<file path="config.mk">
export PLATFORM = ihp-sg13g2
export DESIGN_NAME = sdft_sample_window_flat
export DESIGN_NICKNAME = d
export VERILOG_FILES = /design/src/rtl/sdft_sample_window_if.sv /design/src/rtl/sdft_sample_window.sv /design/src/flat_wrapper.sv
export SDC_FILE = /design/constraint.sdc
export NUM_CORES = 1
export LEC_CHECK = 0
export ABC_AREA = 1
export BUFFER_PORTS_ARGS = -buffer_cell sg13g2_buf_2
export CAP_MARGIN = 20
export CELL_PAD_IN_SITES_DETAIL_PLACEMENT = 1
export CELL_PAD_IN_SITES_GLOBAL_PLACEMENT = 1
export CORE_MARGIN = 30
export CORE_UTILIZATION = 49
export CTS_CLUSTER_DIAMETER = 120
export DETAILED_ROUTE_END_ITERATION = 8
export GPL_ROUTABILITY_DRIVEN = 1
export MAX_ROUTING_LAYER = Metal4
export PLACE_DENSITY_LB_ADDON = 0.1
export SYNTH_ARGS = -nofsm -noshare
export SYNTH_HDL_FRONTEND = slang
export SYNTH_SLANG_ARGS = --single-unit
</file>
<file path="constraint.sdc">
create_clock -name clk -period 1.9 [get_ports clk]
set_clock_uncertainty 0.1 [all_clocks]
set_input_delay 0.38 -clock clk [delete_from_list [all_inputs] [get_ports clk]]
set_output_delay 0.38 -clock clk [all_outputs]
set_load 0.02 [all_outputs]
</file>
<file path="src/rtl/sdft_sample_window_if.sv">
// Signal bundle between the ADC/SDFT-core side and the sample window front end.
// The master modport is the window block: it consumes adc/sdft_ready and drives the rest.
interface sdft_sample_window_if #(
    parameter int unsigned data_width = 8
);
    logic signed [data_width-1:0] adc;
    logic                         sdft_ready;
    logic                         start;
    logic signed [data_width:0]   delta;
    logic signed [data_width-1:0] sample_new;
    logic signed [data_width-1:0] sample_old;
    logic                         window_full;
    logic                         overrun;

    modport master (
        input  adc, sdft_ready,
        output start, delta, sample_new, sample_old, window_full, overrun
    );

    modport slave (
        output adc, sdft_ready,
        input  start, delta, sample_new, sample_old, window_full, overrun
    );
endinterface

</file>
<file path="src/rtl/sdft_sample_window.sv">
// Sliding-DFT front end: samples adc on a divided tick, keeps the last freq_bins samples
// in a circular single-port RAM and hands x[n], x[n-N] and their difference to the core.
module sdft_sample_window #(
    parameter int unsigned data_width = 8,
    parameter int unsigned freq_bins  = 16,
    parameter int unsigned addr_width = 4,
    parameter int unsigned sample_div = 64
) (
    input logic                  clk,
    input logic                  reset,
    sdft_sample_window_if.master bus
);
    localparam int unsigned div_width = $clog2(sample_div);
    localparam logic [div_width-1:0]  div_last = div_width'(sample_div - 1);
    localparam logic [addr_width-1:0] ptr_last = addr_width'(freq_bins - 1);

    typedef enum logic [2:0] {StClear, StIdle, StRead, StWrite, StIssue} state_e;

    state_e                       state_q, state_d;
    logic [div_width-1:0]         div_q, div_d;
    logic [addr_width-1:0]        clr_ptr_q, clr_ptr_d;
    logic [addr_width-1:0]        wr_ptr_q, wr_ptr_d;
    logic signed [data_width-1:0] sample_new_q, sample_old_q;
    logic signed [data_width:0]   delta_q;
    logic                         start_q, start_d;
    logic                         full_q, overrun_q;

    logic [data_width-1:0] ram [freq_bins];

    logic                  tick;
    logic                  cap_en, rd_en, wr_en, ovr_set;
    logic                  ram_we;
    logic [addr_width-1:0] ram_addr;
    logic [data_width-1:0] ram_wdata;

    always_comb begin
        state_d   = state_q;
        clr_ptr_d = clr_ptr_q;
        wr_ptr_d  = wr_ptr_q;
        start_d   = 1'b0;
        cap_en    = 1'b0;
        rd_en     = 1'b0;
        wr_en     = 1'b0;
        ovr_set   = 1'b0;
        ram_we    = 1'b0;
        ram_addr  = wr_ptr_q;
        ram_wdata = sample_new_q;
        tick      = (div_q == div_last);
        div_d     = tick ? '0 : div_q + 1'b1;

        unique case (state_q)
            StClear: begin
                // Divider is parked so the first tick lands a full period after CLEAR.
                div_d     = '0;
                ram_we    = 1'b1;
                ram_addr  = clr_ptr_q;
                ram_wdata = '0;
                clr_ptr_d = clr_ptr_q + 1'b1;
                if (clr_ptr_q == ptr_last) state_d = StIdle;
            end
            StIdle: begin
                if (tick) begin
                    cap_en  = 1'b1;
                    state_d = StRead;
                end
            end
            StRead: begin
                rd_en   = 1'b1;
                ovr_set = tick;
                state_d = StWrite;
            end
            StWrite: begin
                wr_en    = 1'b1;
                ram_we   = 1'b1;
                wr_ptr_d = wr_ptr_q + 1'b1;
                ovr_set  = tick;
                state_d  = StIssue;
            end
            StIssue: begin
                ovr_set = tick;
                if (bus.sdft_ready) begin
                    start_d = 1'b1;
                    state_d = StIdle;
                end
            end
            default: state_d = StClear;
        endcase
    end

    always_ff @(posedge clk or posedge reset) begin
        if (reset) begin
            state_q      <= StClear;
            div_q        <= '0;
            clr_ptr_q    <= '0;
            wr_ptr_q     <= '0;
            sample_new_q <= '0;
            sample_old_q <= '0;
            delta_q      <= '0;
            start_q      <= 1'b0;
            full_q       <= 1'b0;
            overrun_q    <= 1'b0;
        end else begin
            state_q   <= state_d;
            div_q     <= div_d;
            clr_ptr_q <= clr_ptr_d;
            wr_ptr_q  <= wr_ptr_d;
            start_q   <= start_d;
            if (cap_en) sample_new_q <= bus.adc;
            if (rd_en) sample_old_q <= ram[ram_addr];
            if (wr_en) begin
                delta_q <= {sample_new_q[data_width-1], sample_new_q}
                         - {sample_old_q[data_width-1], sample_old_q};
            end
            if (wr_en && wr_ptr_q == ptr_last) full_q <= 1'b1;
            if (ovr_set) overrun_q <= 1'b1;
        end
    end

    // Write port kept reset-free so the array maps onto a block RAM.
    always_ff @(posedge clk) begin
        if (ram_we) ram[ram_addr] <= ram_wdata;
    end

    assign bus.start       = start_q;
    assign bus.delta       = delta_q;
    assign bus.sample_new  = sample_new_q;
    assign bus.sample_old  = sample_old_q;
    assign bus.window_full = full_q;
    assign bus.overrun     = overrun_q;
endmodule

</file>
<file path="src/flat_wrapper.sv">
// flat-port wrapper written by rule: the top's interface ports become plain ports
module sdft_sample_window_flat 
#(
    parameter int unsigned data_width = 8,
    parameter int unsigned freq_bins  = 16,
    parameter int unsigned addr_width = 4,
    parameter int unsigned sample_div = 64
)
  (clk, reset, bus_adc, bus_sdft_ready, bus_start, bus_delta, bus_sample_new, bus_sample_old, bus_window_full, bus_overrun);
  sdft_sample_window_if #(.data_width(data_width)) bus_i ();
  input logic clk;
  input logic reset;
  input wire logic [$bits(bus_i.adc)-1:0] bus_adc;
  input wire logic [$bits(bus_i.sdft_ready)-1:0] bus_sdft_ready;
  output wire logic [$bits(bus_i.start)-1:0] bus_start;
  output wire logic [$bits(bus_i.delta)-1:0] bus_delta;
  output wire logic [$bits(bus_i.sample_new)-1:0] bus_sample_new;
  output wire logic [$bits(bus_i.sample_old)-1:0] bus_sample_old;
  output wire logic [$bits(bus_i.window_full)-1:0] bus_window_full;
  output wire logic [$bits(bus_i.overrun)-1:0] bus_overrun;
  assign bus_i.adc = bus_adc;
  assign bus_i.sdft_ready = bus_sdft_ready;
  assign bus_start = bus_i.start;
  assign bus_delta = bus_i.delta;
  assign bus_sample_new = bus_i.sample_new;
  assign bus_sample_old = bus_i.sample_old;
  assign bus_window_full = bus_i.window_full;
  assign bus_overrun = bus_i.overrun;
  sdft_sample_window #(.data_width(data_width), .freq_bins(freq_bins), .addr_width(addr_width), .sample_div(sample_div)) u_core (.clk(clk), .reset(reset), .bus(bus_i));
endmodule
</file>
==> impl_results.md, run 1 <==
* Global-route wire length before repair at 49,920 um
* Post-synthesis cell area at 0.01425 sq mm
* Critical path buffers and inverters at 5
* Mapped Avg Cell Area at 18.02 sq um
* Reg2reg start: u_core.state_q[2]
* GRT Util Overall at 11.14%
* CP peak stage delay at 0.22 ns
* Yosys synthesis warning count at 1
* Most frequent cells in the layout: dfrbpq_1, nand2_1, o21ai_1
* Vias in the first global route at 6,941
* Mux cell area share after synthesis at 1.019%
* Worst Path Required at 2.05 ns
* Pwr per Cell Area at 503.3 mW/mm^2
* Max-slew violations at 0
* Seq pwr share at 56.2%
* Crit-path cells: inv_1 -> nand2_2 -> buf_2 -> nand2_1 -> o21ai_1 -> buf_1 -> nor2_2 -> buf_8 -> buf_2 -> a22oi_1 -> a21o_1 -> nand2b_1 -> nor4_2 -> a21oi_1
* CP delay by family, top: buffers and inverters
* Count of final setup violators at 0
* Post-DP HPWL at 24,880 um
* Comb power frac at 1.6%
* Critical Path Sink: u_core.bus.sample_old[1]
* Initial Util at 49.31%
* Max-cap viol count at 0
* Ant diodes at 0
* Worst-Margin Slew at 0.3805 ns
* Pre-antenna DRT Iters at 5
* Final period util at 95.94%
* Metal3 routed WL at 14,140 um
* Final Critical Period at 1.823 ns
* GRT overflow at 0
* Die height at 230.5 um
* Metal4 routed WL at 1308 um
* Row Count at 45
* Clk pin slew, worst setup/hold paths at 0.03 ns
* Switch share at 14.87%
* Element type at the critical path start: flip-flop
* Critical path class: reg2reg
* Pins over their fanout limit at 1
* Leakage Power at 0.7107 uW
* CTS tree: done
* Largest net degree at the start of global routing at 17
* Cts hold-fix bufs at 0
* Initial antenna violation count at 0
* Clock power share at 42.2%
* Clock Sinks at 173
* Post-synth top flop: dfrbpq_1
* HP Class: in2reg
* DRT antenna net count at 0
* Reg2Reg Depth at 14
* Routability cong. at 0.6594
* Vias per cell at 6.085
* Outcome: finished with violations
* Critical path origin: u_core.state_q[2]
* Violated checks: fanout limit
* Tap cells at 0
* DRT iter0 DRCs at 409
* Critical Path End Type: flip-flop
* Complex-gate fraction of the synthesized area at 17.49%
* Combinational family with the most area after synthesis: compound AO/OA/AOI/OAI gates
* Flop-to-flop setup slack at 0.08 ns
* Most common cell after layout, fill and taps aside: dfrbpq_1
* Layout Cells excl Fill at 1,076
* Worst reg2reg endpoint: u_core.bus.sample_old[1]
* P&R area growth vs syn at 22.46%
* Die X at 230.5 um
* Final core occ at 60.38%
* IO Count at 39
* Slew headroom at 84.82%
* Worst-path fanout max at 7
* Post-synth cell types at 28
* Root buffer cell: buf_8
* Max IR drop VDD at 0.01166 V
* Simple-Gate Fraction of Synth Area at 14.96%
* Clk Latency, worst-skew pair at 0.37 ns
* Drt total wl at 32,910 um
* Xor-xnor portion of the synthesized cell area at 1.834%
* Clock buffer depth at 3
* Metal2 WL at 17,470 um
* Register area at 0.008475 sq mm
* CP max-delay cell: dfrbpq_1
* Final Hold Vio Count at 0
* Drt wl/cell at 30.59 um
* Die ar. at 0.05315 sq mm
* Htree depth at 5
* NetSw at 1306 uW
* DRC at 0
* Share of layout cells above drive strength 1 at 15.15%
* Number of CTS-inserted buffers at 49
* Final #Nets at 1,076
* Area of the multi-input gates at 0.005039 sq mm
* Syn Inst Count at 791
* Most common cell on crit path: buf_2
* WP depth at 14
* Placeable core area at 0.02890 sq mm
* IO Port Bufs at 38
* Fillers at 1,850
* Internal Power at 7478 uW
* Critical path arrival at 1.97 ns
* Via Count at 6,547
* Seq/Total Area, Yosys at 59.48%
* Placed insts at 1,000
* Fmax at 548.6 MHz
* #FFs+latches synth at 173
[power by group through the flow]
| stage | clock (uW) | sequential [uW] | combinational, uW |
|---|---|---|---|
| after floorplan | 0 | 4980 | 76.3 |
| after global routing | 3880 | 4930 | 155 |
| after CTS | 3730 | 4940 | 132 |
| after detailed placement | 0 | 4980 | 132 |
| after global placement | 0 | 4980 | 129 |
| final | 3710 | 4940 | 138 |
[per-stage QoR]
| stage | area (sq um) | setup slack (ns) | setup TNS (ns) | hold WS [ns] | power [uW] |
|---|---|---|---|---|---|
| after floorplan | 15170 | 0.4266 | 0 | 0.1439 | 5058 |
| after global placement | 15690 | 0.06800 | 0 | 0.1559 | 5107 |
| after detailed placement | 15690 | -0.01616 | -0.03833 | 0.1633 | 5110 |
| after CTS | 17300 | 0.005281 | 0 | 0.05091 | 8802 |
| after global routing | 17450 | -0.05821 | -0.3767 | 0.04660 | 8966 |
| final | 17450 | 0.07711 | 0 | 0.07471 | 8785 |
[flip-flops by register name, indices dropped and copies added, names as in the netlist]
register	flops
u_core.bus.window_full	1
u_core.bus.overrun	1
u_core.bus.sample_old	8
u_core.bus.delta	9
u_core.bus.sample_new	8
u_core.clr_ptr_q	4
u_core.state_q	3
u_core.div_q	6
u_core.ram	128
u_core.wr_ptr_q	4
u_core.bus.start	1
[area by class of cell]
| cell class | instances | area share, % |
|---|---|---|
| clock buffer | 49 | 8.618 |
| clock inverter | 13 | 0.4054 |
| inverter | 34 | 1.154 |
| multi-input combinational | 538 | 28.87 |
| sequential | 173 | 48.56 |
| tie | 128 | 5.323 |
| timing repair buffer | 141 | 7.069 |
[synthesized netlist by cell type, drive strengths merged, types with 7 or more instances]
master / instances / area, sq um
xnor2: 18 / 261.3
mux2: 8 / 145.2
dfrbpq: 173 / 8475
a21o: 7 / 88.91
a22oi: 67 / 726.9
a21oi: 47 / 442.7
inv: 34 / 201.4
nand2: 187 / 1419
buf: 45 / 535.2
nor2: 31 / 264.9
nor3: 13 / 147.0
nand2b: 9 / 81.65
o21ai: 136 / 1234
[worst min-delay path by stage]
stage	from	end	depth (start not counted)
after floorplan	u_core.div_q[0]	u_core.div_q[0]	1
after global placement	u_core.div_q[0]	u_core.div_q[0]	1
after detailed placement	u_core.div_q[0]	u_core.div_q[0]	1
after CTS	bus_sdft_ready	u_core.bus.start	2
after global routing	bus_sdft_ready	u_core.bus.start	2
final	bus_sdft_ready	u_core.bus.start	2
[repair_timing]
item / CTS / global route
gates resized for setup: 4 / 7
setup endpoints to repair: 6 / 49
cloned: 0 / 0
setup buffers: 2 / 12
pin swaps: 2 / 3
[cells by family after synthesis]
kind of cell           after synthesis
AO/OA/AOI/OAI                      257
XOR/XNOR                            18
buffers and inverters               79
flip-flops                         173
multiplexers                         8
other                                1
AND/OR/NAND/NOR                    255
[per-layer routing]
layer / up-vias / part of all wire (%) / track usage, %
Metal1: 3288 / - / -
Metal4: 0 / 4.0 / 0.4931
Metal3: 185 / 43 / 12.57
Metal5: - / 0 / -
Metal2: 3074 / 53 / 19.98
Note: power is estimated with default switching activity, not from simulation.
==> run 2, diff against run 1 <==
==> constraint.sdc (replaced) <==
create_clock -name clk -period 1.87 [get_ports clk]
set_clock_uncertainty 0.1 [all_clocks]
set_input_delay 0.374 -clock clk [delete_from_list [all_inputs] [get_ports clk]]
set_output_delay 0.374 -clock clk [all_outputs]
set_load 0.02 [all_outputs]
==> run 2 against run 1 <==
Compared with the run above:
- the flow still finishes with violations (fanout limit)
- combinational power barely moved
- flip-flop and latch count is the same
- largest cell class unchanged
- fmax rose by 1.1%
- worst setup slack worse by 0.0095 ns
- critical path type unchanged
- utilization increased by 0.094 points
- via count down 1.0%
- clock power grew 2%
- cell count stayed put
==> impl_results.md, run 2 (same netlist as run 1, synthesis figures left out) <==
* Outcome: finished with violations
* Violated checks: fanout limit
* Ant diodes at 0
* Internal Power at 7598 uW
* Fillers at 1,858
* P&R area growth vs syn at 22.65%
* Worst-Margin Slew at 0.3366 ns
* Initial Util at 49.31%
* Clock buffer depth at 3
* Fmax at 554.8 MHz
* Vias per cell at 6.023
* Final Hold Vio Count at 0
* Clk Latency, worst-skew pair at 0.37 ns
* Global-route wire length before repair at 49,300 um
* Drt total wl at 32,110 um
* Worst reg2reg endpoint: u_core.bus.sample_old[1]
* Worst-path fanout max at 7
* Count of final setup violators at 0
* Register area at 0.008477 sq mm
* Final hold slack at 0.06344 ns
* Root buffer cell: buf_8
* Max-slew violations at 0
* Placeable core area at 0.02890 sq mm
* Critical path arrival at 1.95 ns
* Pwr per Cell Area at 511.8 mW/mm^2
* Hold path depth at 2
* Routability cong. at 0.6558
* DRT antenna net count at 0
* IO Count at 39
* Max-cap viol count at 0
* Pins over their fanout limit at 1
* Reg2reg start: u_core.state_q[0]
* Clk pin slew, worst setup/hold paths at 0.03 ns
* Switch share at 15.06%
* Metal4 routed WL at 1042 um
* Largest net degree at the start of global routing at 17
* DRC at 0
* Row Count at 45
* Final period util at 96.38%
* Flop-to-flop setup slack at 0.07 ns
* Htree depth at 5
* Vias in the first global route at 6,836
* CTS tree: done
* Critical path class: reg2reg
* Element type at the critical path start: flip-flop
* Hold Path End: u_core.bus.start
* Worst Path Required at 2.02 ns
* Area of the multi-input gates at 0.005044 sq mm
* Initial antenna violation count at 0
* Pre-antenna DRT Iters at 4
* Most frequent cells in the layout: dfrbpq_1, nand2_1, o21ai_1
* Max IR drop VDD at 0.01224 V
* Clock Sinks at 173
* Max FFs per register at 128
* Metal2 WL at 17,190 um
* Metal3 routed WL at 13,870 um
* GRT Util Overall at 10.96%
* IO Port Bufs at 38
* DRT iter0 DRCs at 378
* Most common cell after layout, fill and taps aside: dfrbpq_1
* Clock power share at 42.4%
* Die X at 230.5 um
* Comb power frac at 1.5%
* Reg2Reg Depth at 12
* Min-delay src: bus_sdft_ready
* HP Class: in2reg
* Final Power at 8945 uW
* Top reg by flops: u_core.ram
* Final #Nets at 1,076
* Die height at 230.5 um
* NetSw at 1347 uW
* Drt wl/cell at 29.84 um
* Slew headroom at 86.58%
* Post-DP HPWL at 24,190 um
* Seq pwr share at 56.1%
* Final Critical Period at 1.802 ns
* Tap cells at 0
* Share of layout cells above drive strength 1 at 15.33%
* Via Count at 6,481
* Number of CTS-inserted buffers at 49
* Die ar. at 0.05315 sq mm
* Leakage Power at 0.7077 uW
* GRT overflow at 0
* Critical Path End Type: flip-flop
[run 2: worst max-delay path by stage]
stage	slack (ns)	to	cells past startpoint	from
finish	0.07	u_core.bus.sample_old[1]	12	u_core.state_q[0]
global route	-0.04	u_core.bus.sample_old[6]	13	u_core.state_q[1]
CTS	0.01	u_core.bus.sample_old[3]	12	u_core.state_q[0]
detailed placement	-0.05	u_core.bus.sample_old[5]	11	u_core.state_q[0]
global placement	0.04	u_core.bus.sample_old[1]	12	u_core.state_q[0]
floorplan	0.40	u_core.bus.delta[0]	1	reset
[run 2: stage by stage]
stage	instance area [sq um]	worst slack [ns]	TNS, ns	util (%)	std cells
final	17480	0.06763	0	60.48	1076
after global placement	15700	0.04494	0	54.31	999
after floorplan	15170	0.4026	0	-	918
after detailed placement	15700	-0.05234	-0.2601	54.31	999
after global routing	17480	-0.03951	-0.1722	60.48	1076
after CTS	17350	0.01390	0	60.01	1066
[run 2: power by group through the flow]
stage / clock [uW] / sequential (uW) / combinational, uW
floorplan: 0 / 5060 / 77.5
global placement: 0 / 5060 / 130
detailed placement: 0 / 5060 / 133
CTS: 3820 / 5010 / 134
global route: 3970 / 5010 / 155
finish: 3790 / 5010 / 138
[run 2: worst max-delay path, cell delays in order, from the launching register on]
cell	delay, ns
dfrbpq_2	0.20
nor2_2	0.08
nand2_2	0.11
buf_4	0.13
nand2_1	0.05
o21ai_1	0.07
buf_1	0.13
nor2_2	0.14
buf_1	0.18
a22oi_1	0.12
a21oi_1	0.19
nor4_2	0.09
a21oi_1	0.07
[run 2: layout make-up]
class,count,share of cell area [%]
flip-flops and latches,173,48.50
multi-input cells,538,28.86
clock buffers,49,8.605
repair buffers,141,7.162
tie cells,128,5.315
inverters,34,1.163
clock inverters,13,0.4048
[run 2: metal layers]
layer	part of all wire (%)	global-route usage [%]	vias up
Metal1	-	-	3294
Metal2	54	19.89	3066
Metal3	43	12.40	121
Metal4	3.2	0.1859	0
Metal5	0	-	-
[run 2: what timing repair did]
item                                    4_1_cts  5_1_grt
setup buffers                                 5       10
endpoints found under the setup margin        9       75
gates resized for setup                       2       11
pin swaps                                     3        5
hold buffers                                  0        0
==> run 3, diff against run 2 <==
--- a/config.mk
+++ b/config.mk
@@ -6,7 +6,7 @@
 export NUM_CORES = 1
 export LEC_CHECK = 0
 export ABC_AREA = 1
-export BUFFER_PORTS_ARGS = -buffer_cell sg13g2_buf_2
+export BUFFER_PORTS_ARGS = -buffer_cell sg13g2_buf_4
 export CAP_MARGIN = 20
 export CELL_PAD_IN_SITES_DETAIL_PLACEMENT = 1
 export CELL_PAD_IN_SITES_GLOBAL_PLACEMENT = 1
==> run 3 against run 2 <==
Compared with the run above:
- the flow still finishes with violations (fanout limit)
- sequential share of layout area decreased by 1.1 points
- global-route usage about the same
- wire length rose by 1.8%
- register-to-register slack worse by 0.05 ns
- largest cell class unchanged
==> impl_results.md, run 3 (same netlist as run 1, synthesis figures left out) <==
* Drt wl/cell at 29.77 um
* Leakage Power at 0.6826 uW
* Worst Path Required at 2.01 ns
* Count of final setup violators at 0
* Die ar. at 0.05315 sq mm
* Vias in the first global route at 6,982
* DRT iter0 DRCs at 350
* Max IR drop VDD at 0.01176 V
* Ant diodes at 0
* Final #Nets at 1,098
* P&R area growth vs syn at 25.44%
* IO Count at 39
* Element type at the critical path start: flip-flop
* CTS tree: done
* Pre-antenna DRT Iters at 4
* Max-cap viol count at 0
* Htree depth at 5
* Most common cell on crit path: buf_1
* Final core occ at 61.85%
* Clock buffer depth at 3
* Dpl ws at 0.01774 ns
* Fmax at 539.4 MHz
* Clock Sinks at 173
* GRT overflow at 0
* Outcome: finished with violations
* Die height at 230.5 um
* Final Critical Period at 1.854 ns
* Top reg by flops: u_core.ram
* Final Hold Vio Count at 0
* Critical path class: reg2reg
* Die X at 230.5 um
* Initial Util at 49.31%
* Cts hold-fix bufs at 0
* Crit-path cells: nor2_2 -> nand2_2 -> buf_1 -> o21ai_1 -> buf_1 -> nor2_2 -> buf_1 -> buf_1 -> buf_1 -> buf_1 -> a22oi_1 -> a21oi_1 -> nor4_2 -> a21oi_1
* Tap cells at 0
* Clk pin slew, worst setup/hold paths at 0.03 ns
* CP max-delay cell: o21ai_1
* Final worst setup slack at 0.01620 ns
* Number of CTS-inserted buffers at 49
* Share of layout cells above drive strength 1 at 15.76%
* Placed insts at 1,000
* Global-route wire length before repair at 49,440 um
* CP peak stage delay at 0.21 ns
* Pins over their fanout limit at 1
* DP Area at 0.01591 sq mm
* Worst-path fanout max at 7
* Metal2 Use GR at 19.82%
* HP Class: in2reg
* Violated checks: fanout limit
* DRT antenna net count at 0
* Max FFs per register at 128
* Metal3 Use GR at 12.44%
* Root buffer cell: buf_8
* Final period util at 99.13%
* Most frequent cells in the layout: nand2_1, dfrbpq_1, o21ai_1
* Via Count at 6,694
* Grt Metal4 use at 0.2910%
* Largest net degree at the start of global routing at 17
* Critical path arrival at 1.99 ns
* Placeable core area at 0.02890 sq mm
* Row Count at 45
* Clk Latency, worst-skew pair at 0.37 ns
* Vias per cell at 6.097
* GRT Max-Usage Layer: Metal2
* Post-route cell area at 0.01788 sq mm
* Max-slew violations at 0
* Slew headroom at 85.93%
* Routability cong. at 0.6480
* IO Port Bufs at 38
* DRC at 0
* GRT Util Overall at 10.98%
* Initial antenna violation count at 0
* Post-DP HPWL at 24,670 um
* Drt total wl at 32,690 um
* Pwr per Cell Area at 499.5 mW/mm^2
* Layout Cells excl Fill at 1,098
* Fillers at 1,857
* Worst-Margin Slew at 0.3528 ns
* Critical Path End Type: flip-flop
[run 3: cell types whose count changed in the layout (fill, tap and decap cells not counted), sizes merged]
cell | before | now
buf | 190 | 212
[run 3: area by class of cell]
type	count	area, sq um	area share [%]
Inverter	34	201.4	1.127
Multi-Input combinational cell	538	5049	28.25
Tie cell	128	929.0	5.196
Clock buffer	49	1504	8.414
Clock inverter	13	70.76	0.3958
Timing Repair Buffer	163	1642	9.185
Sequential cell	173	8481	47.44
[run 3: worst paths after layout]
kind	from	cells after the start	slack, ns	end
hold / removal	bus_sdft_ready	2	0.06	u_core.bus.start
hold reg to reg	u_core.div_q[0]	1	0.18	u_core.div_q[0]
setup / recovery	u_core.state_q[1]	14	0.02	u_core.bus.sample_old[6]
setup reg to reg	u_core.state_q[1]	14	0.02	u_core.bus.sample_old[6]
min in group asynchronous	reset	2	0.27	u_core.bus.delta[8]
max in group asynchronous	reset	4	1.00	u_core.div_q[4]
[run 3: timing repair]
action / 4_1_cts / 5_1_grt
endpoints found under the setup margin: 0 / 51
setup buffers: 0 / 36
gates resized for setup: 0 / 24
[run 3: critical path, delay by kind of cell, from the launching register on]
| kind | cells | cell delay, ns |
|---|---|---|
| AO/OA/AOI/OAI | 4 | 0.48 |
| buffers and inverters | 6 | 0.55 |
| AND/OR/NAND/NOR | 4 | 0.41 |
| flip-flops | 1 | 0.19 |
[run 3: where the power goes]
part	switching [uW]	internal, uW
clock network	1200	2560
logic	108	41.9
registers	9.24	5010
[run 3: per-layer routing]
| metal | routed length [um] | vias up |
|---|---|---|
| Metal1 | - | 3341 |
| Metal3 | 14030 | 133 |
| Metal2 | 17580 | 3220 |
| Metal4 | 1071 | 0 |
| Metal5 | 0 | - |
[run 3: stage by stage]
step	hold WS (ns)	setup TNS, ns	power, uW
6_report	0.05880	0	8930
5_1_grt	0.03514	-0.8562	9135
4_1_cts	0.03366	0	8956
3_5_place_dp	0.1744	0	5202
3_3_place_gp	0.1546	0	5201
2_1_floorplan	0.1439	0	5139
